[src/rtl/axi4_reg_slice.sv]
// AXI4 register slice: five independent channel slices (AW, W, B, AR, R), each
// selecting bypass, forward-registered, full-throughput skid or half-rate buffering.
`timescale 1ns/1ps

module axi4_reg_slice_chan #(
  parameter int unsigned MODE  = 2,
  parameter int unsigned WIDTH = 8
) (
  input  logic             aclk,
  input  logic             areset_n,
  input  logic             in_valid_i,
  output logic             in_ready_o,
  input  logic [WIDTH-1:0] in_data_i,
  output logic             out_valid_o,
  input  logic             out_ready_i,
  output logic [WIDTH-1:0] out_data_o
);
  localparam int unsigned MODE_BYPASS = 0;
  localparam int unsigned MODE_FWD    = 1;
  localparam int unsigned MODE_FULL   = 2;
  localparam int unsigned MODE_HALF   = 3;

  if (MODE == MODE_BYPASS) begin : g_bypass
    logic unused_clk_rst;
    assign unused_clk_rst = aclk ^ areset_n;
    assign out_valid_o    = in_valid_i;
    assign out_data_o     = in_data_i;
    assign in_ready_o     = out_ready_i;
  end else if (MODE == MODE_FWD) begin : g_fwd
    logic             valid_q;
    logic [WIDTH-1:0] data_q;
    logic             push;

    assign in_ready_o = ~valid_q | out_ready_i;
    assign push       = in_valid_i & in_ready_o;

    // NOTE: sequential state uses non-blocking assignments so every register samples pre-edge values.
    always_ff @(posedge aclk) begin
      if (!areset_n)        valid_q <= 1'b0;
      else if (push)        valid_q <= 1'b1;
      else if (out_ready_i) valid_q <= 1'b0;
    end

    // NOTE: payload registers are not reset; the valid qualifier alone makes their content meaningful.
    always_ff @(posedge aclk) begin
      if (push) data_q <= in_data_i;
    end

    assign out_valid_o = valid_q;
    assign out_data_o  = data_q;
  end else if (MODE == MODE_HALF) begin : g_half
    logic             full_q;
    logic             ready_q;
    logic [WIDTH-1:0] data_q;
    logic             push;
    logic             pop;

    assign push = in_valid_i & ready_q;
    assign pop  = full_q & out_ready_i;

    always_ff @(posedge aclk) begin
      if (!areset_n) begin
        full_q  <= 1'b0;
        ready_q <= 1'b0;
      end else if (push) begin
        full_q  <= 1'b1;
        ready_q <= 1'b0;
      end else if (pop) begin
        full_q  <= 1'b0;
        ready_q <= 1'b1;
      end else begin
        ready_q <= ~full_q;
      end
    end

    always_ff @(posedge aclk) begin
      if (push) data_q <= in_data_i;
    end

    assign in_ready_o  = ready_q;
    assign out_valid_o = full_q;
    assign out_data_o  = data_q;
  end else if (MODE == MODE_FULL) begin : g_full
    typedef enum logic [1:0] {ST_EMPTY, ST_BUSY, ST_FULL} state_e;

    state_e           state_q;
    logic             ready_q;
    logic             valid_q;
    logic [WIDTH-1:0] main_q;
    logic [WIDTH-1:0] skid_q;
    logic             push;
    logic             pop;

    assign push = in_valid_i & ready_q;
    assign pop  = valid_q & out_ready_i;

    // ready_q is held low through reset and rises on the first edge out of it.
    always_ff @(posedge aclk) begin
      if (!areset_n) begin
        state_q <= ST_EMPTY;
        ready_q <= 1'b0;
        valid_q <= 1'b0;
      end else begin
        unique case (state_q)
          ST_EMPTY: begin
            ready_q <= 1'b1;
            if (push) begin
              state_q <= ST_BUSY;
              valid_q <= 1'b1;
            end
          end
          ST_BUSY: begin
            if (push && !pop) begin
              state_q <= ST_FULL;
              ready_q <= 1'b0;
            end else if (pop && !push) begin
              state_q <= ST_EMPTY;
              valid_q <= 1'b0;
            end
          end
          ST_FULL: begin
            if (pop) begin
              state_q <= ST_BUSY;
              ready_q <= 1'b1;
            end
          end
          default: begin
            state_q <= ST_EMPTY;
            ready_q <= 1'b1;
            valid_q <= 1'b0;
          end
        endcase
      end
    end

    always_ff @(posedge aclk) begin
      unique case (state_q)
        ST_EMPTY: if (push) main_q <= in_data_i;
        ST_BUSY: begin
          if (push && pop) main_q <= in_data_i;
          else if (push)   skid_q <= in_data_i;
        end
        ST_FULL:  if (pop) main_q <= skid_q;
        default: ;
      endcase
    end

    assign in_ready_o  = ready_q;
    assign out_valid_o = valid_q;
    assign out_data_o  = main_q;
  end else begin : g_bad_mode
    $error("axi4_reg_slice_chan: MODE %0d is not in 0..3", MODE);
  end
endmodule

module axi4_reg_slice #(
  parameter int unsigned ID_WIDTH   = 4,
  parameter int unsigned ADDR_WIDTH = 64,
  parameter int unsigned DATA_WIDTH = 64,
  parameter int unsigned STRB_WIDTH = DATA_WIDTH / 8,
  parameter int unsigned AW_MODE    = 2,
  parameter int unsigned AR_MODE    = 2,
  parameter int unsigned W_MODE     = 2,
  parameter int unsigned B_MODE     = 2,
  parameter int unsigned R_MODE     = 2
) (
  input  logic                  aclk,
  input  logic                  areset_n,
  // AW
  input  logic                  s_awvalid,
  output logic                  s_awready,
  input  logic [ID_WIDTH-1:0]   s_awid,
  input  logic [ADDR_WIDTH-1:0] s_awaddr,
  input  logic [7:0]            s_awlen,
  input  logic [2:0]            s_awsize,
  input  logic [1:0]            s_awburst,
  input  logic [3:0]            s_awcache,
  input  logic [2:0]            s_awprot,
  input  logic [3:0]            s_awqos,
  input  logic [3:0]            s_awregion,
  output logic                  m_awvalid,
  input  logic                  m_awready,
  output logic [ID_WIDTH-1:0]   m_awid,
  output logic [ADDR_WIDTH-1:0] m_awaddr,
  output logic [7:0]            m_awlen,
  output logic [2:0]            m_awsize,
  output logic [1:0]            m_awburst,
  output logic [3:0]            m_awcache,
  output logic [2:0]            m_awprot,
  output logic [3:0]            m_awqos,
  output logic [3:0]            m_awregion,
  // W
  input  logic                  s_wvalid,
  output logic                  s_wready,
  input  logic [DATA_WIDTH-1:0] s_wdata,
  input  logic [STRB_WIDTH-1:0] s_wstrb,
  input  logic                  s_wlast,
  output logic                  m_wvalid,
  input  logic                  m_wready,
  output logic [DATA_WIDTH-1:0] m_wdata,
  output logic [STRB_WIDTH-1:0] m_wstrb,
  output logic                  m_wlast,
  // B
  input  logic                  m_bvalid,
  output logic                  m_bready,
  input  logic [ID_WIDTH-1:0]   m_bid,
  input  logic [1:0]            m_bresp,
  output logic                  s_bvalid,
  input  logic                  s_bready,
  output logic [ID_WIDTH-1:0]   s_bid,
  output logic [1:0]            s_bresp,
  // AR
  input  logic                  s_arvalid,
  output logic                  s_arready,
  input  logic [ID_WIDTH-1:0]   s_arid,
  input  logic [ADDR_WIDTH-1:0] s_araddr,
  input  logic [7:0]            s_arlen,
  input  logic [2:0]            s_arsize,
  input  logic [1:0]            s_arburst,
  input  logic [3:0]            s_arcache,
  input  logic [2:0]            s_arprot,
  input  logic [3:0]            s_arqos,
  input  logic [3:0]            s_arregion,
  output logic                  m_arvalid,
  input  logic                  m_arready,
  output logic [ID_WIDTH-1:0]   m_arid,
  output logic [ADDR_WIDTH-1:0] m_araddr,
  output logic [7:0]            m_arlen,
  output logic [2:0]            m_arsize,
  output logic [1:0]            m_arburst,
  output logic [3:0]            m_arcache,
  output logic [2:0]            m_arprot,
  output logic [3:0]            m_arqos,
  output logic [3:0]            m_arregion,
  // R
  input  logic                  m_rvalid,
  output logic                  m_rready,
  input  logic [ID_WIDTH-1:0]   m_rid,
  input  logic [DATA_WIDTH-1:0] m_rdata,
  input  logic [1:0]            m_rresp,
  input  logic                  m_rlast,
  output logic                  s_rvalid,
  input  logic                  s_rready,
  output logic [ID_WIDTH-1:0]   s_rid,
  output logic [DATA_WIDTH-1:0] s_rdata,
  output logic [1:0]            s_rresp,
  output logic                  s_rlast
);
  localparam int unsigned AX_W = ID_WIDTH + ADDR_WIDTH + 28;
  localparam int unsigned W_W  = DATA_WIDTH + STRB_WIDTH + 1;
  localparam int unsigned B_W  = ID_WIDTH + 2;
  localparam int unsigned R_W  = ID_WIDTH + DATA_WIDTH + 3;

  logic [AX_W-1:0] m_aw_data, m_ar_data;
  logic [W_W-1:0]  m_w_data;
  logic [B_W-1:0]  s_b_data;
  logic [R_W-1:0]  s_r_data;

  axi4_reg_slice_chan #(.MODE(AW_MODE), .WIDTH(AX_W)) u_aw (
    .aclk, .areset_n,
    .in_valid_i (s_awvalid), .in_ready_o (s_awready),
    .in_data_i  ({s_awid, s_awaddr, s_awlen, s_awsize, s_awburst,
                  s_awcache, s_awprot, s_awqos, s_awregion}),
    .out_valid_o(m_awvalid), .out_ready_i(m_awready), .out_data_o(m_aw_data)
  );
  assign {m_awid, m_awaddr, m_awlen, m_awsize, m_awburst,
          m_awcache, m_awprot, m_awqos, m_awregion} = m_aw_data;

  axi4_reg_slice_chan #(.MODE(W_MODE), .WIDTH(W_W)) u_w (
    .aclk, .areset_n,
    .in_valid_i (s_wvalid), .in_ready_o (s_wready),
    .in_data_i  ({s_wdata, s_wstrb, s_wlast}),
    .out_valid_o(m_wvalid), .out_ready_i(m_wready), .out_data_o(m_w_data)
  );
  assign {m_wdata, m_wstrb, m_wlast} = m_w_data;

  axi4_reg_slice_chan #(.MODE(B_MODE), .WIDTH(B_W)) u_b (
    .aclk, .areset_n,
    .in_valid_i (m_bvalid), .in_ready_o (m_bready),
    .in_data_i  ({m_bid, m_bresp}),
    .out_valid_o(s_bvalid), .out_ready_i(s_bready), .out_data_o(s_b_data)
  );
  assign {s_bid, s_bresp} = s_b_data;

  axi4_reg_slice_chan #(.MODE(AR_MODE), .WIDTH(AX_W)) u_ar (
    .aclk, .areset_n,
    .in_valid_i (s_arvalid), .in_ready_o (s_arready),
    .in_data_i  ({s_arid, s_araddr, s_arlen, s_arsize, s_arburst,
                  s_arcache, s_arprot, s_arqos, s_arregion}),
    .out_valid_o(m_arvalid), .out_ready_i(m_arready), .out_data_o(m_ar_data)
  );
  assign {m_arid, m_araddr, m_arlen, m_arsize, m_arburst,
          m_arcache, m_arprot, m_arqos, m_arregion} = m_ar_data;

  axi4_reg_slice_chan #(.MODE(R_MODE), .WIDTH(R_W)) u_r (
    .aclk, .areset_n,
    .in_valid_i (m_rvalid), .in_ready_o (m_rready),
    .in_data_i  ({m_rid, m_rdata, m_rresp, m_rlast}),
    .out_valid_o(s_rvalid), .out_ready_i(s_rready), .out_data_o(s_r_data)
  );
  assign {s_rid, s_rdata, s_rresp, s_rlast} = s_r_data;
endmodule
[config.mk]
export PLATFORM = ihp-sg13g2
export DESIGN_NAME = axi4_reg_slice
export DESIGN_NICKNAME = d
export VERILOG_FILES = /design/src/rtl/axi4_reg_slice.sv
export SDC_FILE = /design/constraint.sdc
export NUM_CORES = 1
export LEC_CHECK = 0
export ABC_AREA = 1
export BUFFER_PORTS_ARGS = -buffer_cell sg13g2_buf_2
export CORE_MARGIN = 17
export CORE_UTILIZATION = 40
export DETAILED_ROUTE_END_ITERATION = 8
export GPL_TIMING_DRIVEN = 0
export SYNTH_ARGS = -nofsm -noshare
export SYNTH_HDL_FRONTEND = slang
export SYNTH_SLANG_ARGS = --single-unit
[constraint.sdc]
create_clock -name aclk -period 1 [get_ports aclk]
set_clock_uncertainty 0.05 [all_clocks]
set_input_delay 0.2 -clock aclk [delete_from_list [all_inputs] [get_ports aclk]]
set_output_delay 0.2 -clock aclk [all_outputs]
set_load 0.1 [all_outputs]
Word level (Yosys, flattened, before mapping)
Cells that the tools add are included.

Reductions and logical operators: 60. Bitwise operators: 20. Multiplexer cells: 80. Equal/unequal tests: 45.

Operators with widths (number): $mux W96 (6); $pmux W96 S3 (2); $mux W73 (3); $pmux W73 S3 (1); $mux W71 (3); $pmux W71 S3 (1); $ne A2 B1 Y1 const B (25); $mux W2 (20); $reduce_and A4 Y1 (10); $pmux W2 S3 (5); $reduce_and A3 Y1 (10); $mux W1 (25); $mux W6 (3); $pmux W6 S3 (1); $logic_and A1 B1 Y1 (15); $ne A3 B1 Y1 const B (5); $pmux W1 S3 (5); $reduce_bool A3 Y1 (5); $and A1 B1 Y1 (10); $eq A2 B1 Y1 const B (5); $eq A2 B2 Y1 const B (5); $logic_not A1 Y1 (10); $logic_not A2 Y1 (5); $ne A2 B2 Y1 const B (5); 3 further kinds (20).

Input bits: 354. Register bits after elaboration: 704. Logic and storage cells: 230.

Logic depth before layout (Yosys ltp)
Gate-level depths: netlist of the first run.

Depth after elaboration: 6. Mapped depth: 10. Gate-level depth less buffers: 7.

Modules after synthesis
From an unflattened synthesis of the first run, not the netlist that was laid out.

Cells, all modules: 3638. Area total of the unflattened synthesis: 59136.6 um2.

By module, submodules not included: axi4_reg_slice_chan at u_ar ... (seq. area each 9601.8 um2, area an instance 15921.4 um2, instances 2, cells each 964); axi4_reg_slice_chan at u_w (seq. area each 7348.3 um2, area an instance 13299.5 um2, instances 1, cells each 816); axi4_reg_slice_chan at u_r (seq. area each 7152.4 um2, area an instance 12523.0 um2, instances 1, cells each 793); axi4_reg_slice_chan at u_b (seq. area each 783.8 um2, area an instance 1471.4 um2, instances 1, cells each 101).

Worst setup path before layout of the first run
No wires, ideal clock.

Path type: register to register. Start: register u_ar.g_full.ready_q, in the netlist u_ar.in_ready_o. End: register u_ar.g_full.main_q[86], in the netlist u_ar.out_data_o[86]. Setup slack: -0.347 ns. Path buffers: 3. Setup time: 0.127 ns. Stages on the path, launching flop included: 8. Arrival time: 1.169 ns. Cells stage by stage: dfrbpq_1 > nand3_1 > a22oi_1 > buf_4 > buf_16 > buf_8 > nand2_1 > o21ai_1.

Word-level cells in the longest chain between the ends: 4. Elaborated cells between the ends (all ways): 5. Those cells by class: 2 x eq/ne; 1 x bitwise; 2 x reduce/logical.

Ends and longest elaborated chain: start, declared (RTL line 87) `logic ready_q;`; start signal, assigned (RTL line 101) `ready_q <= 1'b0;`; start signal, assigned (RTL line 106) `ready_q <= 1'b1;`; start signal, assigned (RTL line 115) `ready_q <= 1'b0;`; $and A1 B1 Y1 (*) (RTL line 94) `assign push = in_valid_i & ready_q;`; $logic_and A1 B1 Y1 (RTL line 140) `if (push && pop) main_q <= in_data_i;`; $ne A2 B1 Y1 (no line); $reduce_and A4 Y1 (no line) (*); end signal, assigned (RTL line 138) `ST_EMPTY: if (push) main_q <= in_data_i;`; end signal, assigned (RTL line 140); end signal, assigned (RTL line 143) `ST_FULL: if (pop) main_q <= skid_q;`; end, declared (RTL line 89) `logic [WIDTH-1:0] main_q;`.

Every way passes the cells marked *; elsewhere a longest branch is shown, timed or not. A chain may end at the register's enable or synchronous reset.

Worst setup path after layout of the first run
Start: register u_r.g_full.ready_q, in the netlist u_r.in_ready_o. End: register u_r.g_full.skid_q[66].

Word-level cells in the longest chain between the ends: 4.

Ends and longest elaborated chain: start, declared (RTL line 87); start signal, assigned (RTL line 101); start signal, assigned (RTL line 106); start signal, assigned (RTL line 115); $and A1 B1 Y1 (*) (RTL line 94); $logic_and A1 B1 Y1 (RTL line 140); $not A1 Y1 (no line); $reduce_and A3 Y1 (no line) (*); end signal, assigned (RTL line 141) `else if (push) skid_q <= in_data_i;`; end, declared (RTL line 90) `logic [WIDTH-1:0] skid_q;`.

Marked as above.

==> impl_metrics.toml, run 1 <==
[outcome]
status = "complete, but fails checks"
violations = "fanout limit, setup timing"

[worst_setup_path]
cp-startpoint = "u_r.in_ready_o"
path_class = "reg -> reg"
crit_fanout = 8
start_kind = "flip-flop"
cp.required_ps = 1210
cp-end-kind = "flip-flop"
r2r_start = "u_r.in_ready_o"
cp.arrival_ps = 1610

[cells_and_area]
fin_area_um2 = 100800
fillers = 6454
drive_above_1_share_pct = 31.24
fin_nets = 6565
syn_to_final_growth_pct = 66.76
antenna_cells = 0
most-common-layout-cells = "704 x tiehi, 699 x inv_1, 616 x buf_2, 550 x a21oi_1, 511 x nor2_1"
final_common_cell = "tiehi"

[synth]
synth-seq-area-share_pct = 57.05
yosysWarnings = 1
syn_avg_cell_area_um2 = 15.76
synth_top_area_share_pct = 57.05
syn_area_um2 = 60450
synth_cells = 3836
ys_ff_latch = 704
synth_area_leaders = "dfrbpq_1 57%, a21oi_1 9.1%, o21ai_1 6.7%"
synth_top_cell_by_area = "dfrbpq_1"
synth_cell_types = 20

[drt]
route.detailed.drc = 0
ant_nets = 0
wl_metal3_um = 75930
wl_metal4_um = 11020
first_pass_iters = 5
metal2Wirelength_um = 94770
vias = 33300
wl_per_cell_um = 29.28
dr.first_iter.drc_count = 2148
wirelength_um = 182100
via_per_inst = 5.355

[floorplanning]
tap_cells = 0
start_util_pct = 40.38
die_area_um2 = 178700
io_pins = 706
core_um2 = 149700
die_y_um = 422.8
die_w_um = 422.8
fp-row-count = 102

[sta]
finalSetupViolations = 794
drv_slew = 0
hold_viol_final = 0
slew_headroom_pct = 82.35
setup_ws_ps = -397.0
max_freq_mhz = 715.8
worstMarginPinSlew_ps = 442.6
fin_crit_ps = 1397
drv_fanout = 1
rsz0062_at_grt = "yes"
fin_crit_sh_pct = 139.7

[cts]
clk_latency_ps = 410
clk_pin_slew_ps = 30
cts_tree = "done"
h-tree-depth = 4
cts_buffers = 105
clock_sinks = 704
clockBufferDepth = 3
ctsRootBufferMaster = "buf_16"

[run]
maxCapViolCount = 0

[power]
power_density_nw_per_um2 = 1120
ir_worst_vdd_v = 0.01907
p_leak_nw = 4265

[global_routing]
track_usage_pct = 11.43
globalRouteOverflowTotal = 0
antenna_found_initial = 2
grt_pass1_wl_um = 238700
grt_max_degree = 17
grt_pass1_vias = 31990

[worst_hold_path]
hold_path.startpoint = "s_awvalid"
hold_path.class = "in -> reg"

[placed_design]
gp_congestion = 0.5777
hpwl_um = 122000
place_area_um2 = 74730
portBuffers = 705
placement.setup.worst_slack_ps = -1215
## synthesized netlist by cell type
cell / number
buf_4: 66
a22oi_1: 8
buf_8: 89
nor2b_1: 1
inv_2: 6
inv_1: 704
buf_2: 73
o21ai_1: 444
nor2_2: 64
dfrbpq_1: 704
nand2_1: 506
nand3_1: 15
inv_4: 3
buf_1: 3
buf_16: 6
nor2_1: 532
tiehi: 1
nand2b_1: 6
nand2_2: 1
a21oi_1: 604
## critical path, cell delays in order, from the launching register on
cell and delay, ps:
dfrbpq_2 210, buf_2 90, nand2_2 50, inv_2 40, nand3_1 130, buf_8 130
buf_16 80, buf_16 80, buf_4 80, buf_2 120, a21oi_1 170
## logic make-up (layout without fill, tap and decap cells)
logic type / after synthesis / in the layout / synth area share [%]
compound gates: 1056 / 1056 / 15.87
other cells: 1 / 704 / 0.01201
buf+inv: 950 / 2628 / 13.10
simple gates: 1125 / 1125 / 13.96
flops: 704 / 704 / 57.05
## report_power, final
part	switching, mW	total [mW]	internal (mW)
clock network	8.91	25.3	16.4
registers	3.20	52.7	49.5
logic	21.3	34.9	13.6
total	33.4	113	79.5
## area by class of cell
| type | count | area (um^2) | area share [%] |
|---|---|---|---|
| flip-flops and latches | 704 | 34850 | 34.57 |
| plain buffers | 214 | 4785 | 4.746 |
| multi-input cells | 2181 | 19330 | 19.18 |
| repair buffers | 1588 | 27660 | 27.44 |
| clock buffers | 113 | 5126 | 5.084 |
| inverters | 713 | 3943 | 3.911 |
| tie cells | 704 | 5109 | 5.068 |
## worst paths after layout
check                           end  slack, ps  cells past startpoint
max           u_r.g_full.skid_q[66]       -400                     10
min          u_aw.g_full.state_q[0]        100                      5
max reg2reg   u_r.g_full.skid_q[66]       -400                     10
min reg2reg   u_w.g_full.skid_q[27]        240                      2
## timing repair
| action | CTS | global route |
|---|---|---|
| resized for setup | 817 | 840 |
| setup buffers | 136 | 152 |
| hold endpoints to repair | 520 | 49 |
| gates cloned | 0 | 0 |
| pin swaps | 49 | 37 |
| endpoints found under the setup margin | 1045 | 1046 |
| hold buffers | 342 | 39 |
## state kept, by name, indices dropped and copies added, names as in the netlist, 2 cells and up
signal and cells:
u_r.g_full.skid_q 71, u_r.out_data_o 71, u_w.g_full.state_q 2, u_w.out_data_o 73, u_aw.g_full.state_q 2, u_b.g_full.skid_q 6
u_w.g_full.skid_q 73, u_r.g_full.state_q 2, u_ar.out_data_o 96, u_ar.g_full.state_q 2, u_b.g_full.state_q 2, u_aw.g_full.skid_q 96
u_b.out_data_o 6, u_aw.out_data_o 96, u_ar.g_full.skid_q 96
## through the flow
stage / power [mW] / cells / hold slack (ps) / utilization [%] / setup TNS [ps]
global route: 116.3 / 6217 / -166.3 / 67.33 / -286460
detailed placement: 77.13 / 5469 / 231.3 / 49.91 / -491650
floorplan: 70.51 / 4539 / 216.5 / - / -72330
global placement: 76.30 / 5244 / 226.6 / 48.82 / -73550
CTS: 105.2 / 6055 / -48.60 / 62.04 / -169050
finish: 112.9 / 6217 / 95.54 / 67.33 / -149370
## metal layers
metal / GRT usage [%] / share of wire (%) / vias up
Metal1: - / - / 16530
Metal2: 27.47 / 52 / 15410
Metal3: 18.52 / 42 / 1331
Metal4: 0.5716 / 6.1 / 25
Metal5: 0 / 0.19 / -
Power figures use the tool's default switching activity.
==> run 2: changes to the inputs <==
--- a/config.mk
+++ b/config.mk
@@ -11,6 +11,7 @@
 export CORE_UTILIZATION = 40
 export DETAILED_ROUTE_END_ITERATION = 8
 export GPL_TIMING_DRIVEN = 0
+export RECOVER_POWER = 25
 export SYNTH_ARGS = -nofsm -noshare
 export SYNTH_HDL_FRONTEND = slang
 export SYNTH_SLANG_ARGS = --single-unit
==> run 2 against run 1 <==
The run still ends with fanout limit, setup timing unresolved. Critical path depth unchanged. Sequential cell count did not move. Register-to-register slack hardly changed. Clock power hardly changed. Cell count stayed put. First-iteration DRC count rose by 0.47%. Sequential share of layout area about the same. Die area unchanged. Maximum frequency is essentially flat. Non-clock buffer count is the same. Total power hardly changed. Worst setup slack about the same. Critical endpoint unchanged.
==> impl_metrics.toml, run 2 (synthesis results as in run 1) <==
[outcome]
status = "complete, but fails checks"
violations = "fanout limit, setup timing"

[sta]
whs_ps = 93.18
setup_ws_ps = -397.0
slew_headroom_pct = 82.67
worstMarginPinSlew_ps = 434.6
drv_fanout = 1
drv_slew = 0
max_freq_mhz = 715.8
fin_crit_sh_pct = 139.7
fin_crit_ps = 1397
finalSetupViolations = 791
hold_viol_final = 0
rsz0062_at_grt = "yes"

[global_routing]
grt_pass1_vias = 31990
grt_max_degree = 17
grt_use_metal4_pct = 0.5716
track_usage_pct = 11.43
grt_pass1_wl_um = 238700
grtUsagemetal2_pct = 27.47
antenna_found_initial = 2
grt-busiest-layer = "Metal2"
globalRouteOverflowTotal = 0
metal3_usage_pct = 18.52

[drt]
via_per_inst = 5.353
route.detailed.drc = 0
wirelength_um = 182100
ant_nets = 0
vias = 33280
wl_per_cell_um = 29.28
dr.first_iter.drc_count = 2158
first_pass_iters = 5

[cts]
clock_sinks = 704
cts_buffers = 105
h-tree-depth = 4
clockBufferDepth = 3
ctsRootBufferMaster = "buf_16"
cts_tree = "done"
clk_latency_ps = 410
clk_pin_slew_ps = 30

[worst_setup_path]
cp.arrival_ps = 1610
start_kind = "flip-flop"
cp.required_ps = 1210
r2r_start = "u_r.in_ready_o"
path_class = "reg -> reg"
cp-end-kind = "flip-flop"
cp-startpoint = "u_r.in_ready_o"
crit_fanout = 8

[cells_and_area]
final_common_cell = "tiehi"
antenna_cells = 0
syn_to_final_growth_pct = 66.73
drive_above_1_share_pct = 31.20
most-common-layout-cells = "704 x tiehi, 699 x inv_1, 615 x buf_2, 550 x a21oi_1, 511 x nor2_1"
fillers = 6457
fin_nets = 6565

[power]
seq_power_share_pct = 46.7
switchingPower_mw = 33.41
power_density_nw_per_um2 = 1120
p_leak_nw = 4265
p_sw_share_pct = 29.60
power_mw = 112.9
p_int_mw = 79.46
clockPowerShare_pct = 22.4
ir_worst_vdd_v = 0.01907
comb_power_share_pct = 30.9

[placed_design]
gp_congestion = 0.5777
hpwl_um = 122000
portBuffers = 705

[floorplanning]
die_y_um = 422.8
core_um2 = 149700
die_area_um2 = 178700
die_w_um = 422.8
tap_cells = 0
start_util_pct = 40.38
fp-row-count = 102
io_pins = 706

[worst_hold_path]
hold_path.startpoint = "s_awvalid"
hold_path.class = "in -> reg"

[run]
maxCapViolCount = 0
==> run 2: cell count changes in the layout (fill, tap and decap cells not counted) <==
| cell | delta |
|---|---|
| buf_2 | -1 |
| buf_1 | +2 |
| buf_8 | -1 |
==> run 2: power by group through the flow <==
stage	logic [mW]	registers [mW]	clock network, mW
2_1_floorplan	6.99	63.5	0
3_3_place_gp	25.0	51.3	0
3_5_place_dp	25.6	51.5	0
4_1_cts	28.6	51.3	25.3
5_1_grt	36.5	53.1	26.6
6_report	34.9	52.7	25.3
==> run 2: stage by stage <==
step	setup slack, ps	std cells	TNS, ps	cell area [um^2]	util [%]
after floorplan	-152.5	4539	-72330	66700	-
after global placement	-209.1	5244	-73550	73090	48.82
after detailed placement	-1215	5469	-491650	74730	49.91
after CTS	-342.3	6055	-169050	92890	62.04
after global routing	-447.3	6217	-286590	100800	67.32
final	-397.0	6217	-149280	100800	67.32
==> run 2: worst max-delay path: stages, from the launching register on <==
cell	delay (ps)
dfrbpq_2	210
buf_2	90
nand2_2	50
inv_2	40
nand3_1	130
buf_8	130
buf_16	80
buf_16	80
buf_4	80
buf_2	120
a21oi_1	170
==> run 2: per-layer routing <==
metal	wire length [um]	up-vias	share of wire [%]
Metal1	-	16530	-
Metal2	94910	15430	52
Metal5	312	-	0.17
Metal4	10850	25	6.0
Metal3	75990	1295	42
==> run 2: cell type report <==
cell class / instances / area, um^2 / share of cell area [%]
Sequential cell: 704 / 34850 / 34.58
Multi-Input combinational cell: 2181 / 19330 / 19.18
Tie cell: 704 / 5109 / 5.069
Inverter: 713 / 3943 / 3.912
Timing Repair Buffer: 1588 / 27660 / 27.44
Clock buffer: 113 / 5126 / 5.085
Buffer: 214 / 4768 / 4.731
==> run 2: path summary, 6_finish.rpt <==
check	end	slack, ps	depth (start not counted)
worst max-delay path	u_r.g_full.skid_q[66]	-400	10
worst min-delay path	u_aw.g_full.state_q[0]	90	5
worst max register to register	u_r.g_full.skid_q[66]	-400	10
worst min register to register	u_w.g_full.skid_q[27]	240	2
==> run 2: repair_timing <==
item	in CTS	in global routing
hold buffers	342	39
setup buffers	136	152
endpoints found under the hold margin	520	49
pin swaps	49	37
setup endpoints to repair	1045	1046
resized for setup	817	840
